This design was run with modified .lib files in place of the original ASAP7 PDK's. Gate delays, capacitances and power were changed (see the excerpt below), so these are not the results of the original ASAP7. The PDK's .lef, .gds and wire RC files are unchanged.

==> src/rtl/l2_req_arb_pkg.sv <==
// rtl/l2_req_arb_pkg.sv - shared memory request/response types and l2 arbiter defaults
package l2_req_arb_pkg;

    localparam int L2_MAX_OUTSTANDING_DEF = 4;
    localparam int L2_STARVE_LIMIT_DEF    = 8;

    typedef enum logic {
        L2_SRC_IC = 1'b0,
        L2_SRC_DC = 1'b1
    } t_l2_src;

    typedef struct packed {
        logic [31:0] addr;
        logic [3:0]  id;
        logic [1:0]  cmd;
    } t_mem_req_pkt;

    typedef struct packed {
        logic [3:0]  id;
        logic [31:0] data;
    } t_mem_rsp_pkt;

endpackage

==> src/rtl/l2_src_fifo.sv <==
// rtl/l2_src_fifo.sv - in-order FIFO of request sources awaiting an l2 response
module l2_src_fifo
    import l2_req_arb_pkg::*;
#(
    parameter int  DEPTH = L2_MAX_OUTSTANDING_DEF,
    localparam int PW    = $clog2(DEPTH),
    localparam int CW    = PW + 1
) (
    input  logic          clk,
    input  logic          reset,
    input  logic          push,
    input  t_l2_src       push_src,
    input  logic          pop,
    output t_l2_src       head,
    output logic          empty,
    output logic [CW-1:0] cnt
);

    t_l2_src       mem [DEPTH];
    logic [PW-1:0] rd_ptr;
    logic [PW-1:0] wr_ptr;
    logic          full;
    logic          do_push;
    logic          do_pop;

    assign full    = (cnt == CW'(DEPTH));
    assign empty   = (cnt == '0);
    assign do_push = push && !full;
    assign do_pop  = pop && !empty;
    assign head    = mem[rd_ptr];

    // DEPTH is a power of two, so the pointers wrap naturally
    always_ff @(posedge clk) begin
        if (reset) begin
            rd_ptr <= '0;
            wr_ptr <= '0;
            cnt    <= '0;
        end else begin
            if (do_push) begin
                mem[wr_ptr] <= push_src;
                wr_ptr      <= wr_ptr + PW'(1);
            end
            if (do_pop) begin
                rd_ptr <= rd_ptr + PW'(1);
            end
            cnt <= cnt + CW'(do_push) - CW'(do_pop);
        end
    end

`ifdef ASSERT
    always_ff @(posedge clk) begin
        if (!reset) begin
            assert (!(push && full));
        end
    end
`endif

endmodule

==> src/rtl/l2_req_arb.sv <==
// rtl/l2_req_arb.sv - round-robin IC/DC arbiter onto the l2 request port with response routing
module l2_req_arb
    import l2_req_arb_pkg::*;
#(
    parameter int MAX_OUTSTANDING = L2_MAX_OUTSTANDING_DEF,
    parameter int STARVE_LIMIT    = L2_STARVE_LIMIT_DEF
) (
    input  logic         clk,
    input  logic         reset,
    input  logic         ic_req_valid,
    input  t_mem_req_pkt ic_req_pkt,
    output logic         ic_req_ready,
    input  logic         dc_req_valid,
    input  t_mem_req_pkt dc_req_pkt,
    output logic         dc_req_ready,
    output logic         l2_req_valid,
    output t_mem_req_pkt l2_req_pkt,
    input  logic         l2_req_ready,
    input  logic         l2_rsp_valid,
    input  t_mem_rsp_pkt l2_rsp_pkt,
    output logic         ic_rsp_valid,
    output t_mem_rsp_pkt ic_rsp_pkt,
    output logic         dc_rsp_valid,
    output t_mem_rsp_pkt dc_rsp_pkt
);

    localparam int CW = $clog2(MAX_OUTSTANDING) + 1;
    localparam int SW = $clog2(STARVE_LIMIT + 1);
    localparam logic [SW-1:0] STARVE_MAX = SW'(STARVE_LIMIT);

    logic          slot_free;
    logic          can_grant;
    logic          ic_win;
    logic          dc_win;
    logic          grant;
    logic          rsp_pop;
    t_l2_src       rr_last;
    t_l2_src       win_src;
    t_l2_src       head;
    logic          empty;
    logic [CW-1:0] cnt;
    logic [SW-1:0] ic_starve;
    logic [SW-1:0] dc_starve;

    assign slot_free = !l2_req_valid || l2_req_ready;
    // a pop in this cycle is not counted: the tag slot frees only next cycle
    assign can_grant = !reset && slot_free && (cnt < CW'(MAX_OUTSTANDING));

    always_comb begin
        ic_win = 1'b0;
        dc_win = 1'b0;
        if (can_grant) begin
            if (ic_req_valid && dc_req_valid) begin
                if (dc_starve == STARVE_MAX) begin
                    dc_win = 1'b1;
                end else if (ic_starve == STARVE_MAX) begin
                    ic_win = 1'b1;
                end else if (rr_last == L2_SRC_IC) begin
                    dc_win = 1'b1;
                end else begin
                    ic_win = 1'b1;
                end
            end else begin
                ic_win = ic_req_valid;
                dc_win = dc_req_valid;
            end
        end
    end

    assign grant        = ic_win || dc_win;
    assign win_src      = dc_win ? L2_SRC_DC : L2_SRC_IC;
    assign ic_req_ready = ic_win;
    assign dc_req_ready = dc_win;

    always_ff @(posedge clk) begin
        if (reset) begin
            l2_req_valid <= 1'b0;
            l2_req_pkt   <= '0;
            rr_last      <= L2_SRC_IC;
        end else if (grant) begin
            l2_req_valid <= 1'b1;
            l2_req_pkt   <= dc_win ? dc_req_pkt : ic_req_pkt;
            rr_last      <= win_src;
        end else if (l2_req_ready) begin
            l2_req_valid <= 1'b0;
        end
    end

    always_ff @(posedge clk) begin
        if (reset || !ic_req_valid || ic_win) begin
            ic_starve <= '0;
        end else if (dc_win && ic_starve != STARVE_MAX) begin
            ic_starve <= ic_starve + SW'(1);
        end
        if (reset || !dc_req_valid || dc_win) begin
            dc_starve <= '0;
        end else if (ic_win && dc_starve != STARVE_MAX) begin
            dc_starve <= dc_starve + SW'(1);
        end
    end

    l2_src_fifo #(
        .DEPTH (MAX_OUTSTANDING)
    ) u_src_fifo (
        .clk      (clk),
        .reset    (reset),
        .push     (grant),
        .push_src (win_src),
        .pop      (rsp_pop),
        .head     (head),
        .empty    (empty),
        .cnt      (cnt)
    );

    // responses with no tag outstanding are dropped
    assign rsp_pop      = !reset && l2_rsp_valid && !empty;
    assign ic_rsp_valid = rsp_pop && (head == L2_SRC_IC);
    assign dc_rsp_valid = rsp_pop && (head == L2_SRC_DC);
    assign ic_rsp_pkt   = l2_rsp_pkt;
    assign dc_rsp_pkt   = l2_rsp_pkt;

`ifdef ASSERT
    logic         held_q;
    t_mem_req_pkt held_pkt_q;
    always_ff @(posedge clk) begin
        held_q     <= !reset && l2_req_valid && !l2_req_ready;
        held_pkt_q <= l2_req_pkt;
        if (!reset) begin
            assert (!(ic_req_ready && dc_req_ready));
            assert (!(l2_rsp_valid && empty));
            if (held_q) begin
                assert (l2_req_pkt == held_pkt_q);
            end
        end
    end
`endif

endmodule

==> config.mk <==
export PLATFORM = asap7
export DESIGN_NAME = l2_req_arb
export DESIGN_NICKNAME = d
export VERILOG_FILES = /design/src/rtl/l2_req_arb_pkg.sv /design/src/rtl/l2_src_fifo.sv /design/src/rtl/l2_req_arb.sv
export SDC_FILE = /design/constraint.sdc
export NUM_CORES = 1
export LEC_CHECK = 0
export ABC_AREA = 1
export BUFFER_PORTS_ARGS = -buffer_cell BUFx3_ASAP7_75t_R
export CAP_MARGIN = 15
export CORE_ASPECT_RATIO = 0.8
export CORE_UTILIZATION = 40
export CORNER = WC
export DETAILED_ROUTE_END_ITERATION = 8
export PLACE_DENSITY = 0.71
export SETUP_SLACK_MARGIN = 20.0
export SKIP_LAST_GASP = 1
export SYNTH_ARGS = -nofsm -noshare
export SYNTH_HDL_FRONTEND = slang
export SYNTH_SLANG_ARGS = --single-unit
export TNS_END_PERCENT = 20
export WC_NLDM_LIB_FILES = /design/modified/asap7sc7p5t_AO_RVT_SS_nldm_211120.lib /design/modified/asap7sc7p5t_INVBUF_RVT_SS_nldm_220122.lib /design/modified/asap7sc7p5t_OA_RVT_SS_nldm_211120.lib /design/modified/asap7sc7p5t_SIMPLE_RVT_SS_nldm_211120.lib /design/modified/asap7sc7p5t_SEQ_RVT_SS_nldm_220123.lib
==> constraint.sdc <==
# times in ps, capacitances in fF
create_clock -name clk -period 350 [get_ports clk]
set_input_delay 35 -clock clk [delete_from_list [all_inputs] [get_ports clk]]
set_output_delay 35 -clock clk [all_outputs]
set_load 2 [all_outputs]
==> asap7_excerpts/config.mk <==
# Excerpt of asap7/config.mk
# The design's config.mk overrides what is set with ?=.
export DONT_USE_CELLS          = *x1p*_ASAP7* *xp*_ASAP7*
export DONT_USE_CELLS          += SDF* ICG*
export IO_PLACER_H             ?= M4
export IO_PLACER_V             ?= M5
export PLACE_DENSITY ?= 0.60
export MIN_ROUTING_LAYER       ?= M2
export MIN_CLK_ROUTING_LAYER   ?= M4
export MAX_ROUTING_LAYER       ?= M7
==> asap7_excerpts/tech.lef <==
# Excerpt of asap7/lef/asap7_tech_1x_201209.lef
LAYER M1
  TYPE ROUTING ;
  DIRECTION VERTICAL ;
  PITCH 0.036 ;
  WIDTH 0.018 ;
END M1
LAYER M2
  TYPE ROUTING ;
  DIRECTION HORIZONTAL ;
  WIDTH 0.018 ;
  PITCH 0.045 0.036 ;
END M2
LAYER M3
  TYPE ROUTING ;
  DIRECTION VERTICAL ;
  PITCH 0.036 ;
  WIDTH 0.018 ;
END M3
LAYER M4
  TYPE ROUTING ;
  DIRECTION HORIZONTAL ;
  PITCH 0.048 ;
  WIDTH 0.024 ;
END M4
LAYER M5
  TYPE ROUTING ;
  DIRECTION VERTICAL ;
  PITCH 0.048 ;
  WIDTH 0.024 ;
END M5
LAYER M6
  TYPE ROUTING ;
  DIRECTION HORIZONTAL ;
  PITCH 0.064 ;
  WIDTH 0.032 ;
END M6
LAYER M7
  TYPE ROUTING ;
  DIRECTION VERTICAL ;
  PITCH 0.064 ;
  WIDTH 0.032 ;
  TYPE ROUTING ;
  DIRECTION VERTICAL ;
END M7
# Excerpt of asap7/lef/asap7sc7p5t_28_R_1x_220121a.lef
SITE asap7sc7p5t
  CLASS CORE ;
  SIZE 0.054 BY 0.270 ;
END asap7sc7p5t
==> asap7_excerpts/setRC.tcl <==
# Excerpt of asap7/setRC.tcl
# kohm/um and fF/um, for estimates until the routed wires are extracted.
set_layer_rc -layer M2 -resistance 4.62311E-02 -capacitance 1.84542E-01
set_layer_rc -layer M3 -resistance 3.63251E-02 -capacitance 1.53955E-01
set_layer_rc -layer M4 -resistance 2.03083E-02 -capacitance 1.89434E-01
set_layer_rc -layer M5 -resistance 1.93005E-02 -capacitance 1.71593E-01
set_layer_rc -layer M6 -resistance 1.18619E-02 -capacitance 1.76146E-01
set_layer_rc -layer M7 -resistance 1.25311E-02 -capacitance 1.47030E-01
set_wire_rc -signal -resistance 3.23151E-02 -capacitance 1.73323E-01
set_wire_rc -clock -resistance 5.13971E-02 -capacitance 1.44549E-01
==> asap7_excerpts/modified/cells.lib <==
/* modified .lib: these are not the original PDK's values */
/* Excerpt of the modified library that the flow read. It holds, for a selection of cell families,
   the type with the most total area after synthesis (run 1). It also covers part of the worst setup
   path after layout (run 1). Some of that path's arcs have their delay table, with only the index
   points near the path's slews and loads. Further tables are examples, with their first few index
   points only. Units and nominal conditions, the same in each file, are given once. Everything else
   is left out. */
/* /design/modified/asap7sc7p5t_AO_RVT_SS_nldm_211120.lib (modified) */
library (asap7sc7p5t_AO_RVT_SS_nldm_211120) {
  delay_model : table_lookup;
  capacitive_load_unit (1,ff);
  leakage_power_unit : "1pW";
  time_unit : "1ps";
  voltage_unit : "1V";
  nom_voltage : 0.63;
  lu_table_template (delay_template_7x7_x1) {
    variable_1 : input_net_transition;
    variable_2 : total_output_net_capacitance;
  }
  cell (AOI21x1_ASAP7_75t_R) {
    area : 0.11664;
    leakage_power () {
      value : 1248.05;
    }
    pin (Y) {
      direction : output;
      function : "(!A1 * !B) + (!A2 * !B)";
      timing () {
        related_pin : "A2";
        timing_sense : negative_unate;
        timing_type : combinational;
        cell_rise (delay_template_7x7_x1) {
          index_1 ("5, 10, 20");
          index_2 ("1.44, 2.88");
          values ( \
            "13.2229, 19.4458", \
            "14.1966, 20.4407", \
            "15.9419, 22.2232" \
          );
        }
      }
    }
    pin (A1) {
      direction : input;
      capacitance : 1.1221;
      rise_capacitance : 1.11268;
      fall_capacitance : 1.1221;
    }
    pin (A2) {
      direction : input;
      capacitance : 0.965034;
      rise_capacitance : 0.965034;
      fall_capacitance : 0.962582;
    }
    pin (B) {
      direction : input;
      capacitance : 1.16232;
      rise_capacitance : 1.16232;
      fall_capacitance : 1.16002;
    }
  }
}
/* /design/modified/asap7sc7p5t_INVBUF_RVT_SS_nldm_220122.lib (modified) */
library (asap7sc7p5t_INVBUF_RVT_SS_nldm_211120) {
  lu_table_template (delay_template_7x7_x1) {
    variable_1 : input_net_transition;
    variable_2 : total_output_net_capacitance;
  }
  power_lut_template (power_template_7x7_x1) {
    variable_1 : input_transition_time;
    variable_2 : total_output_net_capacitance;
  }
  cell (BUFx2_ASAP7_75t_R) {
    area : 0.0729;
    leakage_power () {
      value : 2149.93;
    }
    pin (Y) {
      direction : output;
      function : "A";
      internal_power () {
        related_pin : "A";
        rise_power (power_template_7x7_x1) {
          index_1 ("5, 10");
          index_2 ("1.44, 2.88");
          values ( \
            "0.10407, 0.10881", \
            "0.102631, 0.107212" \
          );
        }
      }
    }
    pin (A) {
      direction : input;
      capacitance : 0.55715;
      rise_capacitance : 0.55715;
      fall_capacitance : 0.557013;
    }
  }
  cell (BUFx8_ASAP7_75t_R) {
    area : 0.17496;
    pin (Y) {
      direction : output;
      function : "A";
      timing () {
        related_pin : "A";
        timing_sense : positive_unate;
        timing_type : combinational;
        cell_rise (delay_template_7x7_x1) {
          index_1 ("20, 40");
          index_2 ("23.04, 46.08");
          values ( \
            "32.6677, 44.4531", \
            "37.2435, 49.0196" \
          );
        }
      }
    }
    pin (A) {
      direction : input;
      capacitance : 0.875381;
      rise_capacitance : 0.875381;
      fall_capacitance : 0.874749;
    }
  }
  cell (INVx1_ASAP7_75t_R) {
    area : 0.04374;
    leakage_power () {
      value : 480.867;
    }
    pin (Y) {
      direction : output;
      function : "!A";
    }
    pin (A) {
      direction : input;
      capacitance : 0.862361;
      rise_capacitance : 0.862361;
      fall_capacitance : 0.861387;
    }
  }
  cell (INVx2_ASAP7_75t_R) {
    area : 0.05832;
    pin (Y) {
      direction : output;
      function : "!A";
      timing () {
        related_pin : "A";
        timing_sense : negative_unate;
        timing_type : combinational;
        cell_fall (delay_template_7x7_x1) {
          index_1 ("20, 40, 80");
          index_2 ("1.44, 2.88, 5.76, 11.52");
          values ( \
            "13.3025, 17.6357, 25.0018, 39.6191", \
            "17.9417, 23.9742, 33.0856, 47.8056", \
            "24.2199, 32.7924, 45.4718, 63.8841" \
          );
        }
      }
    }
    pin (A) {
      direction : input;
      capacitance : 1.65295;
      rise_capacitance : 1.65295;
      fall_capacitance : 1.6504;
    }
  }
}
/* /design/modified/asap7sc7p5t_OA_RVT_SS_nldm_211120.lib (modified) */
library (asap7sc7p5t_OA_RVT_SS_nldm_211120) {
  lu_table_template (delay_template_7x7_x1) {
    variable_1 : input_net_transition;
    variable_2 : total_output_net_capacitance;
  }
  cell (OAI21x1_ASAP7_75t_R) {
    area : 0.11664;
    leakage_power () {
      value : 1279.17;
    }
    pin (Y) {
      direction : output;
      function : "(!A1 * !A2) + (!B)";
      timing () {
        related_pin : "A1";
        timing_sense : negative_unate;
        timing_type : combinational;
        cell_rise (delay_template_7x7_x1) {
          index_1 ("5, 10");
          index_2 ("0.72, 1.44, 2.88");
          values ( \
            "14.961, 19.5904, 28.7071", \
            "16.3577, 20.9651, 30.1474" \
          );
        }
      }
    }
    pin (A1) {
      direction : input;
      capacitance : 1.0488;
      rise_capacitance : 1.0488;
      fall_capacitance : 1.03885;
    }
    pin (A2) {
      direction : input;
      capacitance : 0.891854;
      rise_capacitance : 0.891854;
      fall_capacitance : 0.889949;
    }
    pin (B) {
      direction : input;
      capacitance : 1.19091;
      rise_capacitance : 1.18997;
      fall_capacitance : 1.19091;
    }
  }
}
/* /design/modified/asap7sc7p5t_SIMPLE_RVT_SS_nldm_211120.lib (modified) */
library (asap7sc7p5t_SIMPLE_RVT_SS_nldm_211120) {
  lu_table_template (delay_template_7x7_x1) {
    variable_1 : input_net_transition;
    variable_2 : total_output_net_capacitance;
  }
  power_lut_template (power_template_7x7_x1) {
    variable_1 : input_transition_time;
    variable_2 : total_output_net_capacitance;
  }
  cell (AND2x2_ASAP7_75t_R) {
    area : 0.08748;
    leakage_power () {
      value : 1897.11;
    }
    pin (Y) {
      direction : output;
      function : "(A * B)";
      timing () {
        related_pin : "B";
        timing_sense : positive_unate;
        timing_type : combinational;
        cell_fall (delay_template_7x7_x1) {
          index_1 ("10, 20, 40, 80");
          index_2 ("1.44, 2.88");
          values ( \
            "18.3814, 21.2503", \
            "20.5622, 23.4297", \
            "24.955, 27.7699", \
            "31.7512, 34.8247" \
          );
        }
      }
    }
    pin (A) {
      direction : input;
      capacitance : 0.52357;
      rise_capacitance : 0.52357;
      fall_capacitance : 0.51147;
    }
    pin (B) {
      direction : input;
      capacitance : 0.573754;
      rise_capacitance : 0.573169;
      fall_capacitance : 0.573754;
    }
  }
  cell (FAx1_ASAP7_75t_R) {
    area : 0.20412;
    leakage_power () {
      value : 2759.11;
    }
    pin (CON) {
      direction : output;
      function : "(!A * !B) + (!A * !CI) + (!B * !CI)";
      timing () {
        related_pin : "A";
        timing_sense : negative_unate;
        timing_type : combinational;
        cell_rise (delay_template_7x7_x1) {
          index_1 ("5, 10, 20");
          index_2 ("0.72, 1.44, 2.88");
          values ( \
            "24.3802, 32.1797, 47.6477", \
            "25.8044, 33.6277, 49.1327", \
            "28.3199, 36.1711, 51.6615" \
          );
        }
      }
    }
    pin (SN) {
      direction : output;
      function : "(A * B * !CI) + (A * !B * CI) + (!A * B * CI) + (!A * !B * !CI)";
    }
    pin (A) {
      direction : input;
      capacitance : 2.03452;
      rise_capacitance : 2.03452;
      fall_capacitance : 2.03053;
    }
    pin (B) {
      direction : input;
      capacitance : 2.22612;
      rise_capacitance : 2.22489;
      fall_capacitance : 2.22612;
    }
    pin (CI) {
      direction : input;
      capacitance : 1.68928;
      rise_capacitance : 1.68371;
      fall_capacitance : 1.68928;
    }
  }
  cell (NAND2x1_ASAP7_75t_R) {
    area : 0.08748;
    leakage_power () {
      value : 1234.08;
    }
    pin (Y) {
      direction : output;
      function : "(!A) + (!B)";
      timing () {
        related_pin : "A";
        timing_sense : negative_unate;
        timing_type : combinational;
        cell_rise (delay_template_7x7_x1) {
          index_1 ("5, 10");
          index_2 ("0.72, 1.44");
          values ( \
            "9.05772, 11.9298", \
            "10.0526, 12.9494" \
          );
        }
      }
      internal_power () {
        related_pin : "B";
        rise_power (power_template_7x7_x1) {
          index_1 ("5, 10");
          index_2 ("0.72, 1.44, 2.88");
          values ( \
            "0.176511, 0.182032, 0.186048", \
            "0.169261, 0.176174, 0.180962" \
          );
        }
      }
    }
    pin (A) {
      direction : input;
      capacitance : 1.06363;
      rise_capacitance : 1.06363;
      fall_capacitance : 1.02628;
    }
    pin (B) {
      direction : input;
      capacitance : 1.06311;
      rise_capacitance : 1.063;
      fall_capacitance : 1.06311;
    }
  }
  cell (NOR2x1_ASAP7_75t_R) {
    area : 0.08748;
    leakage_power () {
      value : 1541.88;
    }
    pin (Y) {
      direction : output;
      function : "(!A * !B)";
      timing () {
        related_pin : "B";
        timing_sense : negative_unate;
        timing_type : combinational;
        cell_fall (delay_template_7x7_x1) {
          index_1 ("20, 40, 80");
          index_2 ("0.72, 1.44");
          values ( \
            "12.8312, 16.0032", \
            "17.0961, 21.4154", \
            "23.1519, 29.2332" \
          );
        }
      }
    }
    pin (A) {
      direction : input;
      capacitance : 1.09064;
      rise_capacitance : 1.05919;
      fall_capacitance : 1.09064;
    }
    pin (B) {
      direction : input;
      capacitance : 1.10856;
      rise_capacitance : 1.10856;
      fall_capacitance : 1.10656;
    }
  }
  cell (OR2x2_ASAP7_75t_R) {
    area : 0.08748;
    leakage_power () {
      value : 1349.9;
    }
    pin (Y) {
      direction : output;
      function : "(A) + (B)";
      timing () {
        related_pin : "A";
        timing_sense : positive_unate;
        timing_type : combinational;
        cell_rise (delay_template_7x7_x1) {
          index_1 ("5, 10, 20");
          index_2 ("1.44, 2.88, 5.76");
          values ( \
            "25.9746, 31.2581, 40.8207", \
            "27.8496, 33.1281, 42.7208", \
            "31.4024, 36.6673, 46.237" \
          );
        }
      }
    }
    pin (A) {
      direction : input;
      capacitance : 0.510877;
      rise_capacitance : 0.501814;
      fall_capacitance : 0.510877;
    }
    pin (B) {
      direction : input;
      capacitance : 0.525767;
      rise_capacitance : 0.525767;
      fall_capacitance : 0.52468;
    }
  }
  cell (XOR2x2_ASAP7_75t_R) {
    area : 0.16038;
    leakage_power () {
      value : 3225.7;
    }
    pin (Y) {
      direction : output;
      function : "(A * !B) + (!A * B)";
      timing () {
        related_pin : "A";
        timing_sense : positive_unate;
        timing_type : combinational;
        when : "!B";
        cell_rise (delay_template_7x7_x1) {
          index_1 ("5, 10, 20");
          index_2 ("1.44, 2.88, 5.76");
          values ( \
            "21.7057, 25.7177, 32.6303", \
            "22.6628, 26.6662, 33.5739", \
            "24.3116, 28.3148, 35.2114" \
          );
        }
      }
    }
    pin (A) {
      direction : input;
      capacitance : 0.948926;
      rise_capacitance : 0.877528;
      fall_capacitance : 0.948926;
    }
    pin (B) {
      direction : input;
      capacitance : 1.00929;
      rise_capacitance : 1.00929;
      fall_capacitance : 1.00033;
    }
  }
}
/* /design/modified/asap7sc7p5t_SEQ_RVT_SS_nldm_220123.lib (modified) */
library (asap7sc7p5t_SEQ_RVT_SS_nldm_220123) {
  lu_table_template (delay_template_7x7) {
    variable_1 : input_net_transition;
    variable_2 : total_output_net_capacitance;
  }
  power_lut_template (passive_power_template_7x1) {
    variable_1 : input_transition_time;
  }
  cell (DFFHQNx1_ASAP7_75t_R) {
    area : 0.2916;
    leakage_power () {
      value : 2140.8;
    }
    pin (QN) {
      direction : output;
      function : "IQN";
      timing () {
        related_pin : "CLK";
        timing_sense : non_unate;
        timing_type : rising_edge;
        cell_rise (delay_template_7x7) {
          index_1 ("20, 40");
          index_2 ("1.44, 2.88");
          values ( \
            "61.5088, 70.8938", \
            "66.6075, 75.9922" \
          );
        }
      }
    }
    pin (CLK) {
      direction : input;
      capacitance : 0.509167;
      rise_capacitance : 0.509086;
      fall_capacitance : 0.509167;
      internal_power () {
        when : "(!D * !QN)";
        fall_power (passive_power_template_7x1) {
          index_1 ("5, 10, 20");
          values ( \
            "0.401659, 0.399787, 0.396141" \
          );
        }
      }
    }
    pin (D) {
      direction : input;
      capacitance : 0.598188;
      rise_capacitance : 0.598188;
      fall_capacitance : 0.591269;
    }
    ff (IQN,IQNN) {
      clocked_on : "CLK";
      next_state : "!D";
    }
  }
}
The following results are with the modified .lib, not the original.
Cells and area after synthesis (run 1), for the excerpt's cell types:

Instances and area
* DFFHQNx1: count 61, area of all instances 17.788 µm²
* NAND2x1: count 141, area of all instances 12.335 µm²
* BUFx2: count 86, area of all instances 6.269 µm²
* INVx1: count 130, area of all instances 5.686 µm²
* AOI21x1: count 48, area of all instances 5.599 µm²
* AND2x2: count 12, area of all instances 1.050 µm²
* XOR2x2: count 5, area of all instances 0.802 µm²
* NOR2x1: count 8, area of all instances 0.700 µm²
* OAI21x1: count 4, area of all instances 0.467 µm²
* INVx2: count 4, area of all instances 0.233 µm²
* FAx1: count 1, area of all instances 0.204 µm²
* OR2x2: count 2, area of all instances 0.175 µm²
* other types (16): count 85, area of all instances 8.967 µm²
* total: count 587, area of all instances 60.274 µm²

Cell delays on the worst setup path of the routed design (run 1):

Extracted parasitics: loads include the wires, and delays are computed at the effective capacitance, not at the whole load.

* path type: reg2out
* clock arrival at the launching flip-flop: 52.8 ps

Arc by arc
* DFFHQNx1: timing arc CLK to QN, transitions rise to rise, wire delay to the input 0.0 ps, input slew 20.6 ps, fanout 2, load 2.44 fF, cell delay 68.1 ps, output arrival 120.9 ps
* INVx2: timing arc A to Y, transitions rise to fall, wire delay to the input 0.2 ps, input slew 40.0 ps, fanout 3, load 3.98 fF, cell delay 27.3 ps, output arrival 148.4 ps
* AND2x2: timing arc B to Y, transitions fall to fall, wire delay to the input 0.4 ps, input slew 31.1 ps, fanout 1, load 1.03 fF, cell delay 22.2 ps, output arrival 170.9 ps
* AOI21x1: timing arc A2 to Y, transitions fall to rise, wire delay to the input 0.1 ps, input slew 8.8 ps, fanout 2, load 2.31 fF, cell delay 17.6 ps, output arrival 188.6 ps
* NOR2x1: timing arc B to Y, transitions rise to fall, wire delay to the input 0.2 ps, input slew 31.1 ps, fanout 1, load 1.12 fF, cell delay 17.3 ps, output arrival 206.2 ps
* AOI21x1: timing arc A2 to Y, transitions fall to rise, wire delay to the input 0.1 ps, input slew 17.7 ps, fanout 2, load 1.55 fF, cell delay 16.0 ps, output arrival 222.2 ps
* BUFx8: timing arc A to Y, transitions rise to rise, wire delay to the input 0.1 ps, input slew 23.0 ps, fanout 34, load 42.17 fF, cell delay 34.6 ps, output arrival 256.9 ps
* BUFx3: timing arc A to Y, transitions rise to rise, wire delay to the input 3.7 ps, input slew 60.9 ps, fanout 1, load 2.10 fF, cell delay 24.8 ps, output arrival 285.4 ps

* data arrival time: 285.6 ps
* data required time: 315.0 ps
* slack: 29.4 ps

The following results are with the modified .lib, not the original.
==> reports/qor.yml, run 1 <==
status: "completed"
avgViaCountPerCell: 5.61
multiInputGateArea_sq_um: 29.4
insertion_delay_ps: 53
syn_area_sq_um: 60.3
cp_data_arrival_time_ps: 286
dpl.hpwl_um: 859
crit_family: "buffers and inverters"
core_sq_um: 148
root_buffer: "BUFx4"
initial_core_util_pct: 40.8
drt-initial-drc-count: 40
rows: 40
rrSetupSlack_ps: 39
clk_pin_slew_worst_paths_ps: 21
grt_overflow: 0
cts_buffers: 9
grt_usage_pct: 6.76
cts.sinks: 61
holdPathEnd: "u_src_fifo.wr_ptr[0]"
io_buffers: 124
start_kind: "register"
synth_warnings: 1
place_area_sq_um: 67.0
top_level_ports: 233
place_ws_ps: 27.0
tightest_slew_ps: 167
peakVddDrop_mv: 2.28
die_w_um: 15.7
ys.flop_type: "DFFHQNx1"
clock_path_buffers: 2
num_antenna_cells: 0
final.setup.worst_slack_ps: 29.4
nFillCells: 800
drc_errors: 0
post-route-min-period_ps: 321
whs_path_depth: 3
crit_fanout: 34
finalMaxSlewViolations: 0
grt_max_degree: 43
wire_per_inst_um: 1.50
syn_nets: 706
synthArstFlopShare_pct: 0
cpPeakStageDelay_ps: 68
place_congestion: 0.561
synth_area_per_cell_sq_um: 0.103
regArea_sq_um: 17.8
crit_path_cell_trace: "INVx2 -> AND2x2 -> AOI21x1 -> NOR2x1 -> AOI21x1 -> BUFx8 -> BUFx3"
dieHeight_um: 13.0
crit_top_cell: "AOI21x1"
wirelength_um: 1090
via_count: 4072
post-route-util_pct: 46.8
power_density_nw_per_um2: 7390
syn_inst: 587
cp-end-kind: "output pin"
worst-path-buf-inv: 3
r2r-end: "u_src_fifo.cnt[1]"
timing.rr.start: "u_src_fifo.cnt[2]"
drv_cap: 0
final_area_sq_um: 69.1
die_area_sq_um: 204
crit_required_ps: 315
synth_cell_type_count: 28
clock.fmax_ghz: 3.12
timing_hold_violations_final: 0
grt_pass1_wl_um: 1810
postRouteAntennaNets: 0
fin_skew_ps: 3.19
total_power_uw: 510
path_class: "reg2out"
hp-start: "reset"
hold_path_class: "in2reg"
firstDrtPassIters: 2
cts_tree: "built"
tns_ps: 0
leakagePower_uw: 0.738
crit_slowest_cell: "DFFHQNx1"
worstRegToRegCells: 9
period_share_pct: 91.6
grt_pass1_vias: 4267
setup_viol: 0
synth.ff_latch_count: 61
htreeDepth: 3
synth_seq_area_share_pct: 29.5
layout.nets: 760
rsz0062_at_grt: "yes"
drive_above_1_share_pct: 29.6
maxSlewHeadroom_pct: 47.8
syn2layout_area_growth_pct: 14.6
[final cells by class]
class,instances,area share [%]
well taps,80,3.38
flip-flops and latches,61,25.7
clock inverters,3,0.274
clock buffers,13,2.09
inverters,135,8.70
multi-input cells,297,42.5
repair buffers,137,17.3
[worst min-delay path: stages]
cell    delay (ps)
BUFx3           14
INVx4           16
AND3x1          16
[cell usage after synthesis, types with 2 or more instances]
| cell type | n | area share [%] |
|---|---|---|
| AO21x1 | 43 | 6.2 |
| INVx1 | 130 | 9.4 |
| NAND2x1 | 141 | 20 |
| NAND2x2 | 5 | 1.2 |
| NOR2x1 | 8 | 1.2 |
| OAI21x1 | 4 | 0.77 |
| NAND3x1 | 7 | 1.9 |
| NOR2x2 | 2 | 0.48 |
| AND3x1 | 11 | 1.6 |
| DFFHQNx1 | 61 | 30 |
| AOI21x1 | 48 | 9.3 |
| BUFx4f | 3 | 0.58 |
| INVx2 | 4 | 0.39 |
| BUFx6f | 3 | 0.73 |
| OA21x2 | 2 | 0.34 |
| BUFx3 | 2 | 0.29 |
| BUFx2 | 86 | 10 |
| XOR2x2 | 5 | 1.3 |
| AND2x2 | 12 | 1.7 |
| OR2x2 | 2 | 0.29 |
[cells by family after synthesis]
| group | synth area share, % |
|---|---|
| flip-flops | 29.5 |
| AO/OA/AOI/OAI | 17.2 |
| buffers and inverters | 22.0 |
| AND/OR/NAND/NOR | 29.2 |
| adder cells (fa/ha/maj) | 0.556 |
| XOR/XNOR | 1.60 |
[worst max-delay path by stage]
stage	from	to	cells after the start
CTS	ic_starve[0]	ic_req_ready	7
global route	ic_starve[3]	dc_req_ready	7
floorplan	u_src_fifo.cnt[2]	u_src_fifo.cnt[1]	9
global placement	u_src_fifo.cnt[1]	u_src_fifo.cnt[1]	9
detailed placement	u_src_fifo.cnt[1]	u_src_fifo.cnt[1]	9
finish	ic_starve[3]	dc_req_ready	7
[sequential cells by signal (all words and copies together), names as in the netlist, 2 cells and up, named ones only]
signal,flops
dc_starve,4
u_src_fifo.rd_ptr,2
u_src_fifo.cnt,3
u_src_fifo.mem,4
ic_starve,4
l2_req_pkt,38
u_src_fifo.wr_ptr,2
[per-stage QoR]
stage	hold WS (ps)	std cells
floorplan	42.1	587
global placement	59.9	706
detailed placement	59.6	706
CTS	12.3	723
global route	12.5	726
finish	13.5	726
[per-layer routing]
metal,global-route usage (%),routed length [um],vias up
M7,0,0,-
M6,0.424,4,0
M5,1.97,58,35
M4,3.66,139,129
M3,13.0,482,202
M2,14.4,406,1945
M1,-,-,1761
[repair_timing]
| item | CTS | global route |
|---|---|---|
| setup buffers | 1 | 3 |
| setup endpoints to repair | 1 | 3 |
| hold buffers | 0 | 0 |
| gates resized for setup | 1 | 1 |
[layout by cell type, fill, tap and decap left out, drive strengths merged]
cell type	n
AND2	13
OA21	2
AOI211	1
NAND3	7
AO21	43
OR2	2
OR3	1
NOR2	10
DFFHQN	61
OA22	1
INV	138
XNOR2	1
AOI21	48
NAND2	146
AND3	11
FA	1
XOR2	5
BUF	150
MAJ	1
OAI21	4
[report_power, final]
part / total, uW / internal (uW) / switching [uW]
Sequential: 203 / 184 / 18.5
Clock: 110 / 44.8 / 65.1
Combinational: 198 / 79.1 / 118
Power figures use the tool's default switching activity.
==> run 2, diff against run 1 <==
- CELL_PAD_IN_SITES_DETAIL_PLACEMENT: unset -> 0
- CELL_PAD_IN_SITES_GLOBAL_PLACEMENT: unset -> 1
- CORE_UTILIZATION: 40 -> 34
- PLACE_DENSITY: 0.71 -> unset
- PLACE_DENSITY_LB_ADDON: unset -> 0.1
The following results are with the modified .lib, not the original.
==> reports/qor.yml, run 2 (synthesis gave the netlist of run 1 again) <==
timing.rr.start: "ic_starve[3]"  # was u_src_fifo.cnt[2]
post-route-min-period_ps: 315  # was 321 ps
busiest_layer: "M2"  # unchanged
grt_pass1_vias: 4155  # was 4267
power_density_nw_per_um2: 7620  # was 7390 nW/um^2
clk_pin_slew_worst_paths_ps: 23  # was 21 ps
period_share_pct: 90.1  # was 91.6%
grt_overflow: 0  # unchanged
fin_skew_ps: 5.10  # was 3.19 ps
maxSlewHeadroom_pct: 51.6  # was 47.8%
layout.nets: 761  # was 760
cts.sinks: 61  # unchanged
cts_tree: "built"  # unchanged
timing_hold_violations_final: 0  # unchanged
grt_max_degree: 43  # unchanged
crit_end: "ic_req_ready"  # was dc_req_ready
drc_errors: 0  # unchanged
htreeDepth: 3  # unchanged
root_buffer: "BUFx4"  # unchanged
peakVddDrop_mv: 2.08  # was 2.28 mV
hold_path_class: "in2reg"  # unchanged
tightest_slew_ps: 155  # was 167 ps
avgViaCountPerCell: 5.59  # was 5.61
initial_core_util_pct: 35.0  # was 40.8%
drt-initial-drc-count: 67  # was 40
setup.worst_path.start: "ic_starve[3]"  # unchanged
place_congestion: 0.533  # was 0.561
rows: 43  # was 40
cts_buffers: 9  # unchanged
io_buffers: 124  # unchanged
die_area_sq_um: 235  # was 204 sq um
tns_ps: 0  # unchanged
num_antenna_cells: 0  # unchanged
postRouteAntennaNets: 0  # unchanged
start_kind: "register"  # unchanged
via_count: 4099  # was 4072
syn2layout_area_growth_pct: 16.0  # was 14.6%
largest_register_ffs: 38  # unchanged
wirelength_um: 1200  # was 1090 um
crit_required_ps: 315  # about the same
regMostFlops: "l2_req_pkt"  # unchanged
grt_usage_pct: 6.36  # was 6.76%
clock.fmax_ghz: 3.17  # was 3.12 GHz
final_common_cell: "NAND2x1"  # unchanged
m4_usage_pct: 3.73  # was 3.66%
cp_data_arrival_time_ps: 280  # was 286 ps
leakagePower_uw: 0.758  # was 0.738 uW
drive_above_1_share_pct: 29.7  # was 29.6%
rsz0062_at_grt: "yes"  # unchanged
final_cell_mix: "NAND2x1, INVx1, BUFx3, DFFHQNx1, AOI21x1"  # unchanged
grt_pass1_wl_um: 1920  # was 1810 um
grtUsagem3_pct: 11.2  # was 13.0%
grtUsagem2_pct: 13.4  # was 14.4%
firstDrtPassIters: 3  # was 2
die_w_um: 16.9  # was 15.7 um
core_sq_um: 172  # was 148 sq um
crit_fanout: 5  # was 34
cp-end-kind: "output pin"  # unchanged
setup_viol: 0  # unchanged
place_area_sq_um: 67.3  # was 67.0 sq um
worstRegToRegCells: 8  # was 9
drv_cap: 0  # unchanged
insertion_delay_ps: 56  # was 53 ps
rrSetupSlack_ps: 43  # was 39 ps
dpl.hpwl_um: 893  # was 859 um
final_area_sq_um: 69.9  # was 69.1 sq um
clock_path_buffers: 2  # unchanged
dieHeight_um: 13.9  # was 13.0 um
wire_per_inst_um: 1.64  # was 1.50 um
finalMaxSlewViolations: 0  # unchanged
status: "completed"  # unchanged
path_class: "reg2out"  # unchanged
top_level_ports: 233  # unchanged
r2r-end: "rr_last"  # was u_src_fifo.cnt[1]
-- run 2: metal layers --
layer	wire length, um	share of wire, %	vias up
M1	-	-	1763
M7	0	0	-
M6	6	0.50	0
M4	138	12	136
M3	498	42	210
M5	80	6.7	33
M2	475	40	1957
-- run 2: final cells by class --
| class | count | area (sq um) |
|---|---|---|
| Tap cell | 86 | 2.51 |
| Clock inverter | 3 | 0.204 |
| Multi-Input combinational cell | 297 | 29.4 |
| Clock buffer | 13 | 1.82 |
| Timing Repair Buffer | 138 | 12.2 |
| Fill cell | 960 | 102 |
| Inverter | 135 | 6.01 |
| Sequential cell | 61 | 17.8 |
-- run 2: per-stage QoR --
| stage | instances | util (%) | total power (uW) | hold WS, ps | setup slack, ps |
|---|---|---|---|---|---|
| after floorplan | 587 | - | 372 | 42.1 | 21.2 |
| after global placement | 712 | 39.0 | 407 | 60.7 | 46.5 |
| after detailed placement | 712 | 39.0 | 407 | 61.1 | 42.2 |
| after CTS | 729 | 40.3 | 538 | 9.28 | 19.2 |
| after global routing | 733 | 40.5 | 557 | 9.15 | 18.9 |
| final | 733 | 40.5 | 533 | 11.3 | 34.6 |
-- run 2: timing repair --
item	CTS	global route
pin swaps	0	1
setup buffers	1	3
endpoints found under the setup margin	2	2
hold buffers	0	0
cloned	0	1
resized for setup	2	2
-- run 2: critical path, cell delays in order, from the launching register on --
cell	delay (ps)
DFFHQNx1	71
INVx2	30
NAND3x2	28
NAND2x1	18
NAND2x1	15
AO21x1	28
INVx1	16
BUFx3	18
-- run 2: report_power, final --
group	internal, uW	total (uW)	switching (uW)
Combinational	80.4	200	119
Clock	59.0	130	71.1
Sequential	184	203	19.1
Total	323	533	209
-- run 2: worst min-delay path by stage --
stage / from / endpoint / slack [ps] / cells after the start
finish: reset / u_src_fifo.wr_ptr[0] / 11 / 3
global route: reset / u_src_fifo.wr_ptr[0] / 9 / 3
CTS: reset / u_src_fifo.wr_ptr[0] / 9 / 3
detailed placement: u_src_fifo.mem[1] / u_src_fifo.mem[1] / 61 / 1
global placement: u_src_fifo.mem[2] / u_src_fifo.mem[2] / 61 / 1
floorplan: reset / l2_req_pkt[34] / 42 / 2
==> run 3, diff against run 2 <==
- CELL_PAD_IN_SITES_DETAIL_PLACEMENT: 0 -> 1
- CELL_PAD_IN_SITES_GLOBAL_PLACEMENT: 1 -> 2
- CORE_UTILIZATION: 34 -> 26
The following results are with the modified .lib, not the original.
==> reports/qor.yml, run 3 (synthesis gave the netlist of run 1 again) <==
drc_errors: 0  # unchanged
clock_path_buffers: 2  # unchanged
final_area_sq_um: 70.2  # was 69.9 sq um
die_area_sq_um: 297  # was 235 sq um
root_buffer: "BUFx4"  # unchanged
status: "completed"  # unchanged
p_sw_share_pct: 39.7  # was 39.2%
io_buffers: 124  # unchanged
cts.sinks: 61  # unchanged
final_cell_mix: "NAND2x1, INVx1, BUFx3, DFFHQNx1, AOI21x1"  # unchanged
whs_path_depth: 3  # unchanged
worst-path-stages: 7  # unchanged
finalMaxSlewViolations: 0  # unchanged
worst-path-buf-inv: 2  # was 3
crit_fanout: 5  # unchanged
core_sq_um: 229  # was 172 sq um
num_antenna_cells: 0  # unchanged
hold_path_class: "in2reg"  # unchanged
avgViaCountPerCell: 5.55  # was 5.59
die_w_um: 19.0  # was 16.9 um
nFillCells: 1396  # was 960
fin_skew_ps: 3.80  # was 5.10 ps
dpl.hpwl_um: 1030  # was 893 um
power_frac_comb_pct: 38.6  # was 37.5%
wire_per_inst_um: 1.76  # was 1.64 um
cts_tree: "built"  # unchanged
drv_cap: 0  # unchanged
start_kind: "register"  # unchanged
initial_core_util_pct: 26.3  # was 35.0%
regArea_sq_um: 17.8  # unchanged
htreeDepth: 3  # unchanged
syn2layout_area_growth_pct: 16.5  # was 16.0%
cpPeakStageDelay_ps: 67  # was 71 ps
p_switching_uw: 206  # was 209 uW
insertion_delay_ps: 54  # was 56 ps
crit_slowest_cell: "DFFHQNx1"  # unchanged
place_area_sq_um: 67.8  # was 67.3 sq um
grt_overflow: 0  # unchanged
p_clk_share_pct: 22.1  # was 24.4%
rows: 50  # was 43
power_density_nw_per_um2: 7390  # was 7620 nW/um^2
peakVddDrop_mv: 1.54  # was 2.08 mV
drive_above_1_share_pct: 30.2  # was 29.7%
path_class: "reg2out"  # unchanged
crit_top_cell: "NAND2x1"  # unchanged
largest_register_ffs: 38  # unchanged
firstDrtPassIters: 4  # was 3
place_congestion: 0.533  # about the same
leakagePower_uw: 0.755  # was 0.758 uW
post-route-min-period_ps: 316  # was 315 ps
grt_max_degree: 43  # unchanged
grt_pass1_vias: 4361  # was 4155
dieHeight_um: 15.6  # was 13.9 um
wirelength_um: 1330  # was 1200 um
multiInputGateArea_sq_um: 29.2  # was 29.4 sq um
cp-end-kind: "output pin"  # unchanged
worstRegToRegCells: 10  # was 8
cp_data_arrival_time_ps: 281  # was 280 ps
layout.nets: 767  # was 761
crit_path_cell_trace: "AND2x2 -> NAND3x1 -> NAND2x1 -> NAND2x1 -> AO21x1 -> INVx1 -> BUFx3"  # was INVx2 -> NAND3x2 -> NAND2x1 -> NAND2x1 -> AO21x1 -> INVx1 -> BUFx3
maxSlewHeadroom_pct: 49.6  # was 51.6%
rsz0062_at_grt: "yes"  # unchanged
via_count: 4176  # was 4099
regMostFlops: "l2_req_pkt"  # unchanged
period_share_pct: 90.4  # was 90.1%
setup_viol: 0  # unchanged
top_level_ports: 233  # unchanged
crit_required_ps: 315  # about the same
timing_hold_violations_final: 0  # unchanged
power_frac_seq_pct: 39.2  # was 38.1%
cts_hold_buf: 0  # unchanged
grt_usage_pct: 5.57  # was 6.36%
clk_pin_slew_worst_paths_ps: 21  # was 23 ps
crit_family: "simple AND/OR/NAND/NOR gates"  # was flip-flops
p_int_uw: 313  # was 323 uW
postRouteAntennaNets: 0  # unchanged
grt_pass1_wl_um: 2080  # was 1920 um
tightest_slew_ps: 161  # was 155 ps
drt-initial-drc-count: 42  # was 67
cts_buffers: 9  # unchanged
clock.fmax_ghz: 3.16  # was 3.17 GHz
final_common_cell: "NAND2x1"  # unchanged
tns_ps: 0  # unchanged
==> run 3: changes by cell type in the layout (fill, tap and decap cells not counted) <==
| cell | delta |
|---|---|
| BUFx10 | -1 |
| BUFx5 | +1 |
| BUFx4 | -1 |
| NAND3x2 | -1 |
| NAND3x1 | +1 |
| BUFx4f | +2 |
| BUFx3 | +1 |
| INVx3 | -1 |
| BUFx2 | +7 |
| BUFx12f | -2 |
==> run 3: power groups by stage <==
| stage | logic [uW] | clock network (uW) | registers [uW] |
|---|---|---|---|
| 5_1_grt | 214 | 125 | 205 |
| 3_5_place_dp | 202 | 0 | 209 |
| 4_1_cts | 204 | 119 | 204 |
| 2_1_floorplan | 167 | 0 | 206 |
| 3_3_place_gp | 201 | 0 | 209 |
| 6_report | 201 | 115 | 204 |
==> run 3: final timing paths <==
check,startpoint,endpoint,slack (ps)
worst min-delay path,reset,register,13
worst min register to register,u_src_fifo.mem[2],u_src_fifo.mem[2],61
worst max register to register,u_src_fifo.cnt[2],u_src_fifo.cnt[1],41
worst max-delay path,ic_starve[0],ic_req_ready,34
==> run 3: through the flow <==
step	total power, uW	util [%]	hold slack, ps	setup WS [ps]	instances
2_1_floorplan	372	-	42.1	21.2	587
3_3_place_gp	410	29.6	60.8	46.9	728
3_5_place_dp	411	29.6	61.0	45.0	728
4_1_cts	527	30.5	10.4	24.1	747
5_1_grt	544	30.7	10.4	14.8	753
6_report	519	30.7	12.8	33.7	753
==> run 3: routing by layer <==
layer / up-vias / track usage [%] / wire length (um)
M2: 2060 / 12.0 / 563
M5: 24 / 2.32 / 86
M1: 1776 / - / -
M4: 149 / 2.88 / 115
M3: 167 / 10.1 / 557
M7: - / 0 / 0
M6: 0 / 0.169 / 2
==> run 3: worst register-to-register path: cells and delay by family (launching register included) <==
| family | cells | stage delay [ps] |
|---|---|---|
| DFF | 1 | 64 |
| and+or+nand+nor | 7 | 126 |
| adders and majority gates | 1 | 62 |
| buffers and inverters | 2 | 43 |
==> run 3: what timing repair did <==
action	in CTS	in global routing
pin swaps	0	1
endpoints found under the setup margin	1	2
resized for setup	2	1
endpoints found under the hold margin	0	0
setup buffers	3	6
==> run 3: area by class of cell <==
cell class | count | area share [%]
Clock buffer | 14 | 2.28
Clock inverter | 2 | 0.187
Sequential cell | 61 | 25.3
Inverter | 135 | 8.55
Timing Repair Buffer | 144 | 17.9
Tap cell | 100 | 4.15
Multi-Input combinational cell | 297 | 41.6
